--- config.mk ---
export PLATFORM = asap7
export DESIGN_NAME = adc_lvds_tx_emulator_flat
export DESIGN_NICKNAME = d
export VERILOG_FILES = /design/src/rtl/adc_lvds_tx_emulator_if.sv /design/src/rtl/adc_lvds_tx_emulator.sv /design/src/flat_wrapper.sv
export SDC_FILE = /design/constraint.sdc
export NUM_CORES = 1
export LEC_CHECK = 0
export BUFFER_PORTS_ARGS = -buffer_cell BUFx4_ASAP7_75t_R
export CAP_MARGIN = 20
export CORE_AREA = 1 1 9.5 9.7
export CORNER = BC
export DETAILED_ROUTE_END_ITERATION = 10
export DIE_AREA = 0 0 10.5 10.7
export PLACE_DENSITY = 0.83
export REMOVE_ABC_BUFFERS = 1
export SLEW_MARGIN = 30
export SYNTH_ARGS = -nofsm -noshare
export SYNTH_HDL_FRONTEND = slang
export SYNTH_SLANG_ARGS = --single-unit
--- constraint.sdc ---
# times in ps, capacitances in fF
create_clock -name i_ref_clk -period 410 [get_ports i_ref_clk]
set_input_delay 102.5 -clock i_ref_clk [delete_from_list [all_inputs] [get_ports i_ref_clk]]
set_output_delay 102.5 -clock i_ref_clk [all_outputs]
set_load 1 [all_outputs]
--- src/rtl/adc_lvds_tx_emulator_if.sv ---
// Parallel-side handshake plus serial lane/frame outputs of adc_lvds_tx_emulator.
// The master drives controls and samples. The slave, which is the emulator, drives the lanes.
interface adc_lvds_tx_emulator_if #(
    parameter int D = 16
);
    logic         enable;
    logic [1:0]   mode;
    logic [D-1:0] pattern;
    logic [D-1:0] sample_in;
    logic         sample_valid;
    logic         sample_ready;
    logic [1:0]   lane_rise;
    logic [1:0]   lane_fall;
    logic         frame_rise;
    logic         frame_fall;
    logic         word_start;
    logic         in_sync;
    logic         underflow;

    modport master (
        output enable, mode, pattern, sample_in, sample_valid,
        input  sample_ready, lane_rise, lane_fall, frame_rise, frame_fall,
               word_start, in_sync, underflow
    );

    modport slave (
        input  enable, mode, pattern, sample_in, sample_valid,
        output sample_ready, lane_rise, lane_fall, frame_rise, frame_fall,
               word_start, in_sync, underflow
    );
endinterface

--- src/rtl/adc_lvds_tx_emulator.sv ---
// Two-lane DDR LVDS ADC output emulator: emits SYNC training words, then data, pattern, ramp or PRBS words.
// Define ADC_TX_PRBS_EN to build the PRBS9 source for mode 3. Without it, mode 3 repeats the fixed pattern.
module adc_lvds_tx_emulator #(
    parameter int D          = 16,
    parameter int S          = 8,
    parameter int SYNC_WORDS = 16
) (
    input  logic                     i_ref_clk,
    input  logic                     i_ref_rst_n,
    adc_lvds_tx_emulator_if.slave    bus
);
    localparam int KW = (S > 2) ? $clog2(S / 2) : 1;
    localparam int CW = (SYNC_WORDS > 1) ? $clog2(SYNC_WORDS) : 1;
    localparam logic [KW-1:0] K_LAST   = KW'(S / 2 - 1);
    localparam logic [CW-1:0] CNT_LAST = CW'(SYNC_WORDS - 1);
    localparam logic [D-1:0]  TRAIN    = {S{2'b10}};
    localparam logic [S-1:0]  FRAME    = {{(S / 2){1'b1}}, {(S / 2){1'b0}}};

    typedef enum logic [1:0] {IDLE, SYNC, RUN} state_t;

    state_t        r_state, w_state_nx;
    logic [KW-1:0] r_k, w_k_nx;
    logic [CW-1:0] r_cnt, w_cnt_nx;
    logic [D-1:0]  r_word, w_word_nx;
    logic [S-1:0]  r_frame, w_frame_nx;
    logic [D-1:0]  r_ramp, w_ramp_nx, w_ramp_cur;
    logic          r_stop, w_stop_nx;
    logic          r_underflow, w_uflow_nx;
    logic          w_ready_nx;
    logic [1:0]    r_lane_rise, r_lane_fall;
    logic          r_frame_rise, r_frame_fall, r_word_start, r_in_sync, r_sample_ready;

    assign w_ramp_cur = (r_state == SYNC) ? '0 : r_ramp;

`ifdef ADC_TX_PRBS_EN
    logic [8:0]   r_prbs, w_prbs_nx, w_prbs_cur, w_prbs_adv;
    logic [D-1:0] w_prbs_word;

    assign w_prbs_cur = (r_state == SYNC) ? 9'h1FF : r_prbs;

    // Step x^9+x^5+1 D times; the first generated bit ends up in the MSB.
    always_comb begin
        w_prbs_adv  = w_prbs_cur;
        w_prbs_word = '0;
        for (int i = 0; i < D; i++) begin
            w_prbs_word = {w_prbs_word[D-2:0], w_prbs_adv[8] ^ w_prbs_adv[4]};
            w_prbs_adv  = {w_prbs_adv[7:0], w_prbs_adv[8] ^ w_prbs_adv[4]};
        end
    end
`endif

    // r_word and r_frame are shift registers. The bit pair for the current phase always sits at the top of each lane.
    always_comb begin
        w_state_nx = r_state;
        w_k_nx     = r_k;
        w_cnt_nx   = r_cnt;
        w_stop_nx  = r_stop;
        w_ramp_nx  = r_ramp;
        w_uflow_nx = r_underflow;
        w_word_nx  = r_word;
        w_frame_nx = r_frame;
`ifdef ADC_TX_PRBS_EN
        w_prbs_nx  = r_prbs;
`endif
        if (r_state == IDLE) begin
            w_k_nx    = '0;
            w_cnt_nx  = '0;
            w_stop_nx = 1'b0;
            if (bus.enable) begin
                w_state_nx = SYNC;
                w_word_nx  = TRAIN;
                w_frame_nx = FRAME;
            end
        end else begin
            w_stop_nx  = r_stop | ~bus.enable;
            w_word_nx  = {r_word[D-1:S] << 2, r_word[S-1:0] << 2};
            w_frame_nx = r_frame << 2;
            w_k_nx     = (r_k == K_LAST) ? '0 : r_k + 1'b1;
            if (r_k == K_LAST) begin
                w_frame_nx = FRAME;
                if (w_stop_nx) begin
                    w_state_nx = IDLE;
                end else if (r_state == SYNC && r_cnt != CNT_LAST) begin
                    w_cnt_nx  = r_cnt + 1'b1;
                    w_word_nx = TRAIN;
                end else begin
                    w_state_nx = RUN;
                    w_ramp_nx  = w_ramp_cur;
`ifdef ADC_TX_PRBS_EN
                    w_prbs_nx  = w_prbs_cur;
`endif
                    case (bus.mode)
                        2'd0: begin
                            if (r_sample_ready && bus.sample_valid) begin
                                w_word_nx = bus.sample_in;
                            end else begin
                                w_word_nx  = '0;
                                w_uflow_nx = 1'b1;
                            end
                        end
                        2'd2: begin
                            w_word_nx = w_ramp_cur;
                            w_ramp_nx = w_ramp_cur + 1'b1;
                        end
`ifdef ADC_TX_PRBS_EN
                        2'd3: begin
                            w_word_nx = w_prbs_word;
                            w_prbs_nx = w_prbs_adv;
                        end
`endif
                        default: w_word_nx = bus.pattern;
                    endcase
                end
            end
        end
        w_ready_nx = (w_state_nx == RUN) && (w_k_nx == K_LAST) &&
                     (bus.mode == 2'd0) && !w_stop_nx;
    end

    always_ff @(posedge i_ref_clk or negedge i_ref_rst_n) begin
        if (!i_ref_rst_n) begin
            r_state        <= IDLE;
            r_k            <= '0;
            r_cnt          <= '0;
            r_stop         <= 1'b0;
            r_word         <= '0;
            r_frame        <= '0;
            r_ramp         <= '0;
            r_underflow    <= 1'b0;
            r_lane_rise    <= '0;
            r_lane_fall    <= '0;
            r_frame_rise   <= 1'b0;
            r_frame_fall   <= 1'b0;
            r_word_start   <= 1'b0;
            r_in_sync      <= 1'b0;
            r_sample_ready <= 1'b0;
`ifdef ADC_TX_PRBS_EN
            r_prbs         <= 9'h1FF;
`endif
        end else begin
            r_state        <= w_state_nx;
            r_k            <= w_k_nx;
            r_cnt          <= w_cnt_nx;
            r_stop         <= w_stop_nx;
            r_word         <= w_word_nx;
            r_frame        <= w_frame_nx;
            r_ramp         <= w_ramp_nx;
            r_underflow    <= w_uflow_nx;
            r_in_sync      <= (w_state_nx == RUN);
            r_sample_ready <= w_ready_nx;
`ifdef ADC_TX_PRBS_EN
            r_prbs         <= w_prbs_nx;
`endif
            if (w_state_nx == IDLE) begin
                r_lane_rise  <= '0;
                r_lane_fall  <= '0;
                r_frame_rise <= 1'b0;
                r_frame_fall <= 1'b0;
                r_word_start <= 1'b0;
            end else begin
                r_lane_rise  <= {w_word_nx[D-1], w_word_nx[S-1]};
                r_lane_fall  <= {w_word_nx[D-2], w_word_nx[S-2]};
                r_frame_rise <= w_frame_nx[S-1];
                r_frame_fall <= w_frame_nx[S-2];
                r_word_start <= (w_k_nx == '0);
            end
        end
    end

    assign bus.lane_rise    = r_lane_rise;
    assign bus.lane_fall    = r_lane_fall;
    assign bus.frame_rise   = r_frame_rise;
    assign bus.frame_fall   = r_frame_fall;
    assign bus.word_start   = r_word_start;
    assign bus.in_sync      = r_in_sync;
    assign bus.sample_ready = r_sample_ready;
    assign bus.underflow    = r_underflow;
endmodule

--- src/flat_wrapper.sv ---
// flat-port wrapper written by rule: the top's interface ports become plain ports
module adc_lvds_tx_emulator_flat 
#(
    parameter int D          = 16,
    parameter int S          = 8,
    parameter int SYNC_WORDS = 16
)
  (i_ref_clk, i_ref_rst_n, bus_enable, bus_mode, bus_pattern, bus_sample_in, bus_sample_valid, bus_sample_ready, bus_lane_rise, bus_lane_fall, bus_frame_rise, bus_frame_fall, bus_word_start, bus_in_sync, bus_underflow);
  adc_lvds_tx_emulator_if #(.D(D)) bus_i ();
  input  logic i_ref_clk;
  input  logic i_ref_rst_n;
  input wire logic [$bits(bus_i.enable)-1:0] bus_enable;
  input wire logic [$bits(bus_i.mode)-1:0] bus_mode;
  input wire logic [$bits(bus_i.pattern)-1:0] bus_pattern;
  input wire logic [$bits(bus_i.sample_in)-1:0] bus_sample_in;
  input wire logic [$bits(bus_i.sample_valid)-1:0] bus_sample_valid;
  output wire logic [$bits(bus_i.sample_ready)-1:0] bus_sample_ready;
  output wire logic [$bits(bus_i.lane_rise)-1:0] bus_lane_rise;
  output wire logic [$bits(bus_i.lane_fall)-1:0] bus_lane_fall;
  output wire logic [$bits(bus_i.frame_rise)-1:0] bus_frame_rise;
  output wire logic [$bits(bus_i.frame_fall)-1:0] bus_frame_fall;
  output wire logic [$bits(bus_i.word_start)-1:0] bus_word_start;
  output wire logic [$bits(bus_i.in_sync)-1:0] bus_in_sync;
  output wire logic [$bits(bus_i.underflow)-1:0] bus_underflow;
  assign bus_i.enable = bus_enable;
  assign bus_i.mode = bus_mode;
  assign bus_i.pattern = bus_pattern;
  assign bus_i.sample_in = bus_sample_in;
  assign bus_i.sample_valid = bus_sample_valid;
  assign bus_sample_ready = bus_i.sample_ready;
  assign bus_lane_rise = bus_i.lane_rise;
  assign bus_lane_fall = bus_i.lane_fall;
  assign bus_frame_rise = bus_i.frame_rise;
  assign bus_frame_fall = bus_i.frame_fall;
  assign bus_word_start = bus_i.word_start;
  assign bus_in_sync = bus_i.in_sync;
  assign bus_underflow = bus_i.underflow;
  adc_lvds_tx_emulator #(.D(D), .S(S), .SYNC_WORDS(SYNC_WORDS)) u_core (.i_ref_clk(i_ref_clk), .i_ref_rst_n(i_ref_rst_n), .bus(bus_i));
endmodule
==> reports/metrics.cfg, run 1 <==
[floorplanning]
die_h_um=10.7
rows=31
io_pins=48
dieArea_um2=112
start_util_pct=61.5
die_w_um=10.5
core-area_um2=70.5

[cells_and_area]
n_antenna_cell=0
multiInputGateArea_um2=20.0
layout-drive-gt1-share_pct=30.4
nFillCells=370
areaGrowthSynthToFinish_pct=19.2
seq_area_um2=20.1
nets=420
fin_area_um2=51.7

[synthesis]
synth_compound_area_share_pct=21.9
synth_top_cell_area_share_pct=46.4
async_flop_share_pct=100
yosys.area_share.simple_pct=19.3
ys_seq_area_share_pct=46.4
synth_xor_area_share_pct=4.91
avgSynthCellArea_um2=0.150
synth_area_um2=43.3
synthTopCellsByArea=DFFASRHQNx1 46%, INVx1 4.4%, NOR2x1 3.8%
yosys.cell_types.count=36
synth_seq_cells=53
yosys_warnings=1
yosysTopAreaCell=DFFASRHQNx1
synth_most_common_cell=DFFASRHQNx1
yosys-top-cells-count=53 x DFFASRHQNx1, 44 x INVx1, 19 x NOR2x1
postSynthCellCount=289
synth_comb_area_leader=compound AO/OA/AOI/OAI gates
synth_fa_ha_area_share_pct=0
ys.flop_type=DFFASRHQNx1

[global_route]
grt_overflow=0
grt_pass1_vias=2883
grt_max_degree=54
grt_usage_pct=9.78
grt_pass1_wl_um=1390

[detailed_routing]
ant_nets=0
viasPerCell=6.98
totalWireLength_um=862
dr_wl_m4_um=89
drt_iter0_drc=104
wl_m3_um=419
drt_first_pass_iters=4
wl_m2_um=320
drc=0
vias=3099
wire_per_inst_um=1.94

[placed_design]
dp_hpwl_um=653
port_buffers=47
dp_slack_ps=109
gp_congestion=0.576
placed_area_um2=51.1

[worst_setup_path]
crit_path_end=u_core.r_ramp[15]
r2r_slack_ps=139
cp.required_ps=439
startpoint_type=flip-flop
r2r_cells=5
r2r_start=u_core.r_state[1]
cp_max_fo=16
r2r-end=u_core.r_ramp[15]
crit_start=u_core.r_state[1]
worstSetupPathType=reg -> reg
cp-end-kind=flip-flop
cp.arrival_ps=300

[power]
pwr-share-clk_pct=10.3
ir_drop_v=0.00386
power_density_mw_per_mm2=16500
pwr-share-comb_pct=48.1
power_w=0.000855
p_leak_nw=24.9
p_int_w=0.000515
swShare_pct=39.7
sequentialPowerShare_pct=41.6
p_switching_w=0.000340

[sta]
finalSetupTns_ps=0
final.min_clock_period_ps=271
worst-slew-pin-transition_ps=136
rsz0062_at_grt=no
fmax_mhz=3690
layout_setup_ws_ps=139
fin_crit_sh_pct=66.1
relSlewSlack_pct=57.4
fin_skew_ps=4.63
slew_viol_final=0
finalHoldViolations=0
setup_violations=0
whs_ps=39.4

[job]
cap_viol_max_count=0

[clocking]
cts_buffers=5
cts_tree=built
cts_max_path_buffers=2
cts_root_buffer=BUFx2
htree_levels=2
path_clk_slew_ps=32
clk_latency_ps=42
postCtsHoldBufs=0
cts_resized=0
cts_setup_buffers=0
cts_sinks=53

[outcome]
outcome=finished clean

[worst_hold_path]
hold_class=reg -> reg

how the worst min path moves through the flow:
| stage | start | slack (ps) | endpoint | cells after the start |
|---|---|---|---|---|
| 2_1_floorplan | u_core.r_cnt[3] | 38 | u_core.r_cnt[3] | 1 |
| 3_3_place_gp | u_core.r_cnt[3] | 39 | u_core.r_cnt[3] | 1 |
| 3_5_place_dp | u_core.r_cnt[3] | 40 | u_core.r_cnt[3] | 1 |
| 4_1_cts | u_core.r_cnt[3] | 40 | u_core.r_cnt[3] | 1 |
| 5_1_grt | u_core.r_frame[3] | 41 | u_core.r_frame[4] | 1 |
| 6_report | u_core.r_cnt[3] | 39 | u_core.r_cnt[3] | 1 |
final cells by class:
type / count / area share (%)
Tie cell: 53 / 4.49
Clock buffer: 7 / 1.18
Tap cell: 62 / 3.50
Inverter: 45 / 3.95
Sequential cell: 53 / 38.9
Multi-Input combinational cell: 177 / 38.7
Timing Repair Buffer: 47 / 9.28
state kept, by name (all words and copies together) (netlist names):
register                 count
u_core.bus.frame_fall        1
u_core.r_k                   2
u_core.bus.lane_fall         2
u_core.bus.word_start        1
u_core.bus.lane_rise         2
u_core.r_state               2
u_core.r_cnt                 4
u_core.r_ramp               16
u_core.r_word               16
u_core.r_stop                1
u_core.bus.underflow         1
u_core.bus.sample_ready      1
u_core.r_frame               3
u_core.bus.in_sync           1
placed cells by master (no fill, tap or decap), drive strengths merged, types with 10 or more instances in the layout:
master / count
OR2: 12
NOR2: 19
BUF: 54
AND2: 10
AO21: 16
INV: 45
NAND2: 15
AND3: 11
XNOR2: 12
DFFASRHQN: 53
TIEHI: 53
routing by layer:
metal / share of wire, % / vias up / global-route usage [%]
M1: - / 1139 / -
M6: 0 / 0 / 0
M5: 3.7 / 0 / 3.14
M3: 49 / 201 / 19.5
M7: 0 / - / 0
M2: 37 / 1726 / 22.5
M4: 10 / 33 / 2.70
kinds of logic after synthesis:
kind of cell | Yosys count
AOI/OAI and AO/OA | 75
and+or+nand+nor | 89
other | 1
xor gates and xnor gates | 13
DFF | 53
buffers and inverters | 58
worst max-delay path, cell delays in order (launching register included):
cell and delay (ps):
DFFASRHQNx1 80, NAND2x2 45, AND4x2 40, AND4x2 37
AND5x1 35, XNOR2x1 17
per-stage QoR:
step	utilization [%]	cells
2_1_floorplan	-	328
3_3_place_gp	72.4	437
3_5_place_dp	72.4	437
4_1_cts	73.3	444
5_1_grt	73.3	444
6_report	73.3	444
power groups by stage:
stage	registers [W]	logic [W]	clock network [W]
final	0.000355	0.000411	0.0000883
after global routing	0.000360	0.000429	0.0000936
after detailed placement	0.000360	0.000411	0
after global placement	0.000358	0.000406	0
after floorplan	0.000348	0.000335	0
after CTS	0.000354	0.000411	0.0000893
Note: power is estimated with default switching activity, not from simulation.
==> run 2: changes to the inputs <==
Settings changed: CORE_AREA 1 1 9.5 9.7 to 1 1 9.8 10, DIE_AREA 0 0 10.5 10.7 to 0 0 10.8 11, PLACE_DENSITY 0.83 to 0.78.
Clock period 410 ps to 280 ps, I/O delays scaled along.
==> run 2 against run 1 <==
Via count increased by 3.1%. Clock skew increased by 0.81 ps. Final cell count increased by 2.5%. Largest cell class unchanged. Largest power group unchanged. Critical path type unchanged. Sequential power increased by 45%.
==> reports/metrics.cfg, run 2 (synthesis results as in run 1) <==
[outcome]
outcome=finished clean

[worst_setup_path]
r2r-end=u_core.r_ramp[7]
r2r_cells=5  ; unchanged
crit_top_cell=OR5x1
critPathTopFamily=simple AND/OR/NAND/NOR gates
r2r_start=u_core.r_state[1]
r2r_slack_ps=37  ; -102 ps
worstPathCellList=BUFx3 > AO211x2 > OR5x1 > OR5x1 > XNOR2x1
crit_path_end=u_core.r_ramp[7]
cp.depth=5  ; unchanged
startpoint_type=flip-flop
cp_slowest_cell=DFFASRHQNx1
cp.arrival_ps=272  ; -28 ps
slowest_delay_ps=70  ; -11 ps
cp-end-kind=flip-flop
worstSetupPathType=reg -> reg
cp_max_fo=10  ; -6
crit_start=u_core.r_state[1]
cp.required_ps=309  ; -130 ps
crit_buf_inv=1  ; +1

[detailed_routing]
drt_iter0_drc=73  ; -30%
totalWireLength_um=880  ; +2.1%
drt_first_pass_iters=4  ; unchanged
viasPerCell=7.02  ; +0.64%
drc=0  ; unchanged
wire_per_inst_um=1.93  ; -0.38%
ant_nets=0  ; unchanged
vias=3196  ; +3.1%

[floorplanning]
io_pins=48  ; unchanged
die_h_um=11  ; +2.8%
core-area_um2=77.9  ; +11%
rows=33  ; +6.5%
dieArea_um2=119  ; +5.7%
start_util_pct=55.6  ; -5.9 points
die_w_um=10.8  ; +2.9%

[clocking]
path_clk_slew_ps=36  ; +4 ps
clk_latency_ps=44  ; +2 ps
cts_resized=0  ; unchanged
cts_tree=built
cts_setup_buffers=0  ; unchanged
cts_max_path_buffers=2  ; unchanged
postCtsHoldBufs=0  ; unchanged
cts_sinks=53  ; unchanged
cts_buffers=5  ; unchanged
cts_root_buffer=BUFx2
htree_levels=2  ; unchanged

[sta]
worst-slew-pin-transition_ps=107  ; -29.4 ps
fmax_mhz=4110  ; +11%
relSlewSlack_pct=66.6  ; +9.2 points
slew_viol_final=0  ; unchanged
fin_skew_ps=5.45  ; +0.814 ps
finalHoldViolations=0  ; unchanged
finalSetupTns_ps=0  ; unchanged
fin_crit_sh_pct=86.8  ; +21 points
setup_violations=0  ; unchanged
final.min_clock_period_ps=243  ; -27.9 ps
rsz0062_at_grt=no

[placed_design]
gp_congestion=0.548  ; -4.8%
placed_area_um2=51.7  ; +1.3%
port_buffers=47  ; unchanged
dp_hpwl_um=680  ; +4.2%

[cells_and_area]
fin_area_um2=52.5  ; +1.5%
reg_top3=u_core.r_ramp: 16 flops, u_core.r_word: 16 flops, u_core.r_cnt: 4 flops
layout_common_cells=53 x DFFASRHQNx1, 53 x TIEHIx1, 47 x BUFx4
layout-drive-gt1-share_pct=31.6  ; +1.3 points
nets=426  ; +1.4%
areaGrowthSynthToFinish_pct=21.0
n_antenna_cell=0  ; unchanged

[job]
cap_viol_max_count=0  ; unchanged

[global_route]
grt_usage_pct=9.47  ; -0.30 points
grt_pass1_vias=2926  ; +1.5%
grt_pass1_wl_um=1440  ; +3.5%
grt_overflow=0  ; unchanged
grt_max_degree=54  ; unchanged

[worst_hold_path]
hold_class=in -> async

[power]
power_density_mw_per_mm2=24500  ; +48%
p_leak_nw=25.6  ; +2.8%
ir_drop_v=0.00621  ; +61%

run 2: cell type report:
cell class	instances	area, µm²
Timing Repair Buffer	53	5.32
Sequential cell	53	20.1
Tap cell	66	1.92
Multi-Input combinational cell	177	20.0
Clock inverter	2	0.146
Tie cell	53	2.32
Clock buffer	6	0.598
Inverter	45	2.04
Fill cell	448	25.5
run 2: per-layer routing:
layer | wire, µm | track usage [%] | up-vias | part of all wire [%]
M1 | - | - | 1152 | -
M2 | 312 | 22.9 | 1771 | 35
M3 | 428 | 18.5 | 242 | 49
M4 | 108 | 2.56 | 31 | 12
M5 | 30 | 2.62 | 0 | 3.4
M6 | 0 | 0 | 0 | 0
M7 | 0 | 0 | - | 0
run 2: worst min path at each step:
stage / endpoint / slack [ps] / cells past startpoint
finish: u_core.r_frame[6] / 34 / 1
global route: u_core.r_frame[6] / 31 / 1
CTS: u_core.r_frame[6] / 39 / 1
detailed placement: u_core.r_cnt[3] / 40 / 1
global placement: u_core.r_cnt[3] / 40 / 1
floorplan: u_core.r_cnt[3] / 38 / 1
run 2: power by group:
part	switching (W)	leakage (nW)	internal (W)
logic	0.000309	19.1	0.000314
clock network	0.0000928	0.544	0.0000533
registers	0.000106	6.01	0.000409
total	0.000508	25.6	0.000776
run 2: worst register-to-register path, delay by kind of cell, from the launching register on:
kind,cells,stage delay (ps)
simple gates,2,93
flops,1,70
xor+xnor,1,10
buf+inv,1,29
compound gates,1,28
run 2: through the flow:
step	power, W	util (%)	std cells	setup WS, ps	hold WS, ps
after floorplan	0.000999	-	328	38.2	38.1
after global placement	0.00114	66.3	447	33.8	39.5
after detailed placement	0.00114	66.3	447	30.5	40.3
after CTS	0.00128	67.3	455	39.0	39.4
after global routing	0.00133	67.3	455	33.6	31.0
final	0.00128	67.3	455	36.9	33.6
==> run 3: changes to the inputs <==
--- a/config.mk
+++ b/config.mk
@@ -14,4 +14,5 @@
 export PLACE_DENSITY = 0.78
 export REMOVE_ABC_BUFFERS = 1
+export SKIP_LAST_GASP = 1
 export SLEW_MARGIN = 30
 export SYNTH_ARGS = -nofsm -noshare
==> constraint.sdc (replaced) <==
# times in ps, capacitances in fF
create_clock -name i_ref_clk -period 280 [get_ports i_ref_clk]
set_input_delay 42 -clock i_ref_clk [delete_from_list [all_inputs] [get_ports i_ref_clk]]
set_output_delay 42 -clock i_ref_clk [all_outputs]
set_load 1 [all_outputs]
==> run 3 against run 2 <==
Hold slack worse by 27 ps. Utilization is 0.37 points lower. First-iteration DRC count is 67% higher. Setup slack better by 0.12 ps. Global-route usage shrank 0.15 points.
==> reports/metrics.cfg, run 3 (synthesis results as in run 1) <==
[worst_setup_path]
cp_slowest_cell=DFFASRHQNx1
worstSetupPathType=reg -> reg
r2r_cells=5  ; unchanged
r2r_slack_ps=37  ; about the same
worstPathCellList=INVx6 > AO211x2 > OR5x1 > OR5x1 > XNOR2x1
cp_max_fo=10  ; unchanged
startpoint_type=flip-flop
cp.arrival_ps=273  ; about the same
cp-end-kind=flip-flop
r2r_start=u_core.r_state[0]
slowest_delay_ps=79  ; +9 ps
crit_top_cell=OR5x1
r2r-end=u_core.r_ramp[7]
cp.required_ps=310  ; about the same

[clocking]
cts_root_buffer=BUFx2
cts_tree=built
cts_sinks=53  ; unchanged
cts_max_path_buffers=2  ; unchanged
postCtsHoldBufs=0  ; unchanged
path_clk_slew_ps=39  ; +3 ps
cts_buffers=5  ; unchanged
cts_resized=0  ; unchanged
clk_latency_ps=45  ; about the same
cts_setup_buffers=0  ; unchanged
htree_levels=2  ; unchanged

[job]
cap_viol_max_count=0  ; unchanged

[worst_hold_path]
hold_class=in -> async

[detailed_routing]
dr_wl_m4_um=93  ; -14%
wl_m2_um=313  ; +0.32%
drc=0  ; unchanged
maxUsedRoutingLayer=M5
drt_first_pass_iters=4  ; unchanged
drt_iter0_drc=122  ; +67%
totalWireLength_um=886  ; +0.68%
ant_nets=0  ; unchanged
viasPerCell=6.92  ; -1.4%
wire_per_inst_um=1.96  ; +1.1%
wl_m3_um=448  ; +4.7%
vias=3137  ; -1.8%

[cells_and_area]
layout-drive-gt1-share_pct=31.3  ; -0.35 points
reg_top3=u_core.r_ramp: 16 flops, u_core.r_word: 16 flops, u_core.r_cnt: 4 flops
layout_common_cells=53 x DFFASRHQNx1, 53 x TIEHIx1, 47 x BUFx4
nets=424  ; -0.47%
areaGrowthSynthToFinish_pct=20.4
fin_area_um2=52.2  ; -0.56%
n_antenna_cell=0  ; unchanged

[placed_design]
dp_hpwl_um=677  ; -0.43%
gp_congestion=0.533  ; -2.7%
port_buffers=47  ; unchanged
placed_area_um2=51.5  ; -0.34%

[sta]
finalHoldViolations=0  ; unchanged
setup_violations=0  ; unchanged
finalSetupTns_ps=0  ; unchanged
fin_skew_ps=5.80  ; +0.348 ps
final.min_clock_period_ps=243  ; -0.119 ps
fin_crit_sh_pct=86.8  ; about the same
fmax_mhz=4120  ; about the same
slew_viol_final=0  ; unchanged
relSlewSlack_pct=68.8  ; +2.2 points
rsz0062_at_grt=no
worst-slew-pin-transition_ps=99.7  ; -7.09 ps

[power]
p_switching_w=0.000513  ; +0.98%
ir_drop_v=0.00495  ; -20%
pwr-share-comb_pct=49.4  ; +0.9 points
p_int_w=0.000753  ; -3.0%
sequentialPowerShare_pct=40.2  ; about the same
pwr-share-clk_pct=10.4  ; -1.0 points
swShare_pct=40.5  ; +0.96 points
p_leak_nw=25.3  ; -1.1%
power_density_mw_per_mm2=24300  ; -0.85%

[global_route]
grt_pass1_wl_um=1400  ; -2.5%
grt_usage_pct=9.32  ; -0.15 points
grt_overflow=0  ; unchanged
grt_pass1_vias=2925  ; -0.034%
grt_max_degree=54  ; unchanged

[floorplanning]
io_pins=48  ; unchanged
dieArea_um2=119  ; unchanged
start_util_pct=55.6  ; unchanged
core-area_um2=77.9  ; unchanged
rows=33  ; unchanged
die_h_um=11  ; unchanged
die_w_um=10.8  ; unchanged

[outcome]
outcome=finished clean

run 3: cell types whose count changed in the layout (fill, tap and decap cells not counted), sizes merged:
| cell | delta |
|---|---|
| INV | +1 |
| BUF | -3 |
run 3: critical path, delay by kind of cell (launching register included):
kind,cells,cell delay [ps]
AO/OA/AOI/OAI,1,29
AND/OR/NAND/NOR,2,92
flip-flops,1,79
XOR/XNOR,1,11
buffers and inverters,1,14
run 3: per-layer routing:
metal / vias to the layer above / track usage, %
M6: 0 / 0
M3: 190 / 19.3
M2: 1765 / 21.3
M7: - / 0
M4: 34 / 2.38
M5: 0 / 2.66
M1: 1148 / -
run 3: how the worst max path moves through the flow:
stage          cells past startpoint         startpoint  slack [ps]                end
2_1_floorplan                      5  u_core.r_state[1]          38  u_core.r_ramp[15]
3_3_place_gp                       6        bus_mode[0]          42  u_core.r_ramp[15]
3_5_place_dp                       6        bus_mode[0]          40  u_core.r_ramp[15]
4_1_cts                            5  u_core.r_state[0]          40   u_core.r_ramp[7]
5_1_grt                            5  u_core.r_state[0]          32  u_core.r_ramp[12]
6_report                           5  u_core.r_state[0]          37   u_core.r_ramp[7]
run 3: power by group through the flow:
| stage | clock [W] | sequential (W) | combinational [W] |
|---|---|---|---|
| global placement | 0 | 0.000515 | 0.000615 |
| finish | 0.000132 | 0.000509 | 0.000625 |
| global route | 0.000139 | 0.000516 | 0.000649 |
| CTS | 0.000132 | 0.000509 | 0.000622 |
| floorplan | 0 | 0.000509 | 0.000490 |
| detailed placement | 0 | 0.000517 | 0.000621 |
run 3: cell type report:
type | count | area [µm²]
clock buffers | 5 | 0.365
clock inverters | 3 | 0.262
fillers | 428 | 25.8
inverters | 45 | 2.04
multi-input cells | 177 | 20.0
flip-flops and latches | 53 | 20.1
well taps | 66 | 1.92
tie cells | 53 | 2.32
repair buffers | 51 | 5.15
run 3: metrics by stage:
step                      total power, W  util, %  hold WS (ps)  instances  worst slack, ps
final                            0.00127     66.9          6.73        453             37.0
after global routing             0.00130     66.9          8.39        453             32.3
after CTS                        0.00126     66.9          10.5        453             39.9
after detailed placement         0.00114     66.1          40.6        445             40.4
after global placement           0.00113     66.1          39.8        445             41.9
after floorplan                 0.000999        -          25.1        328             38.2
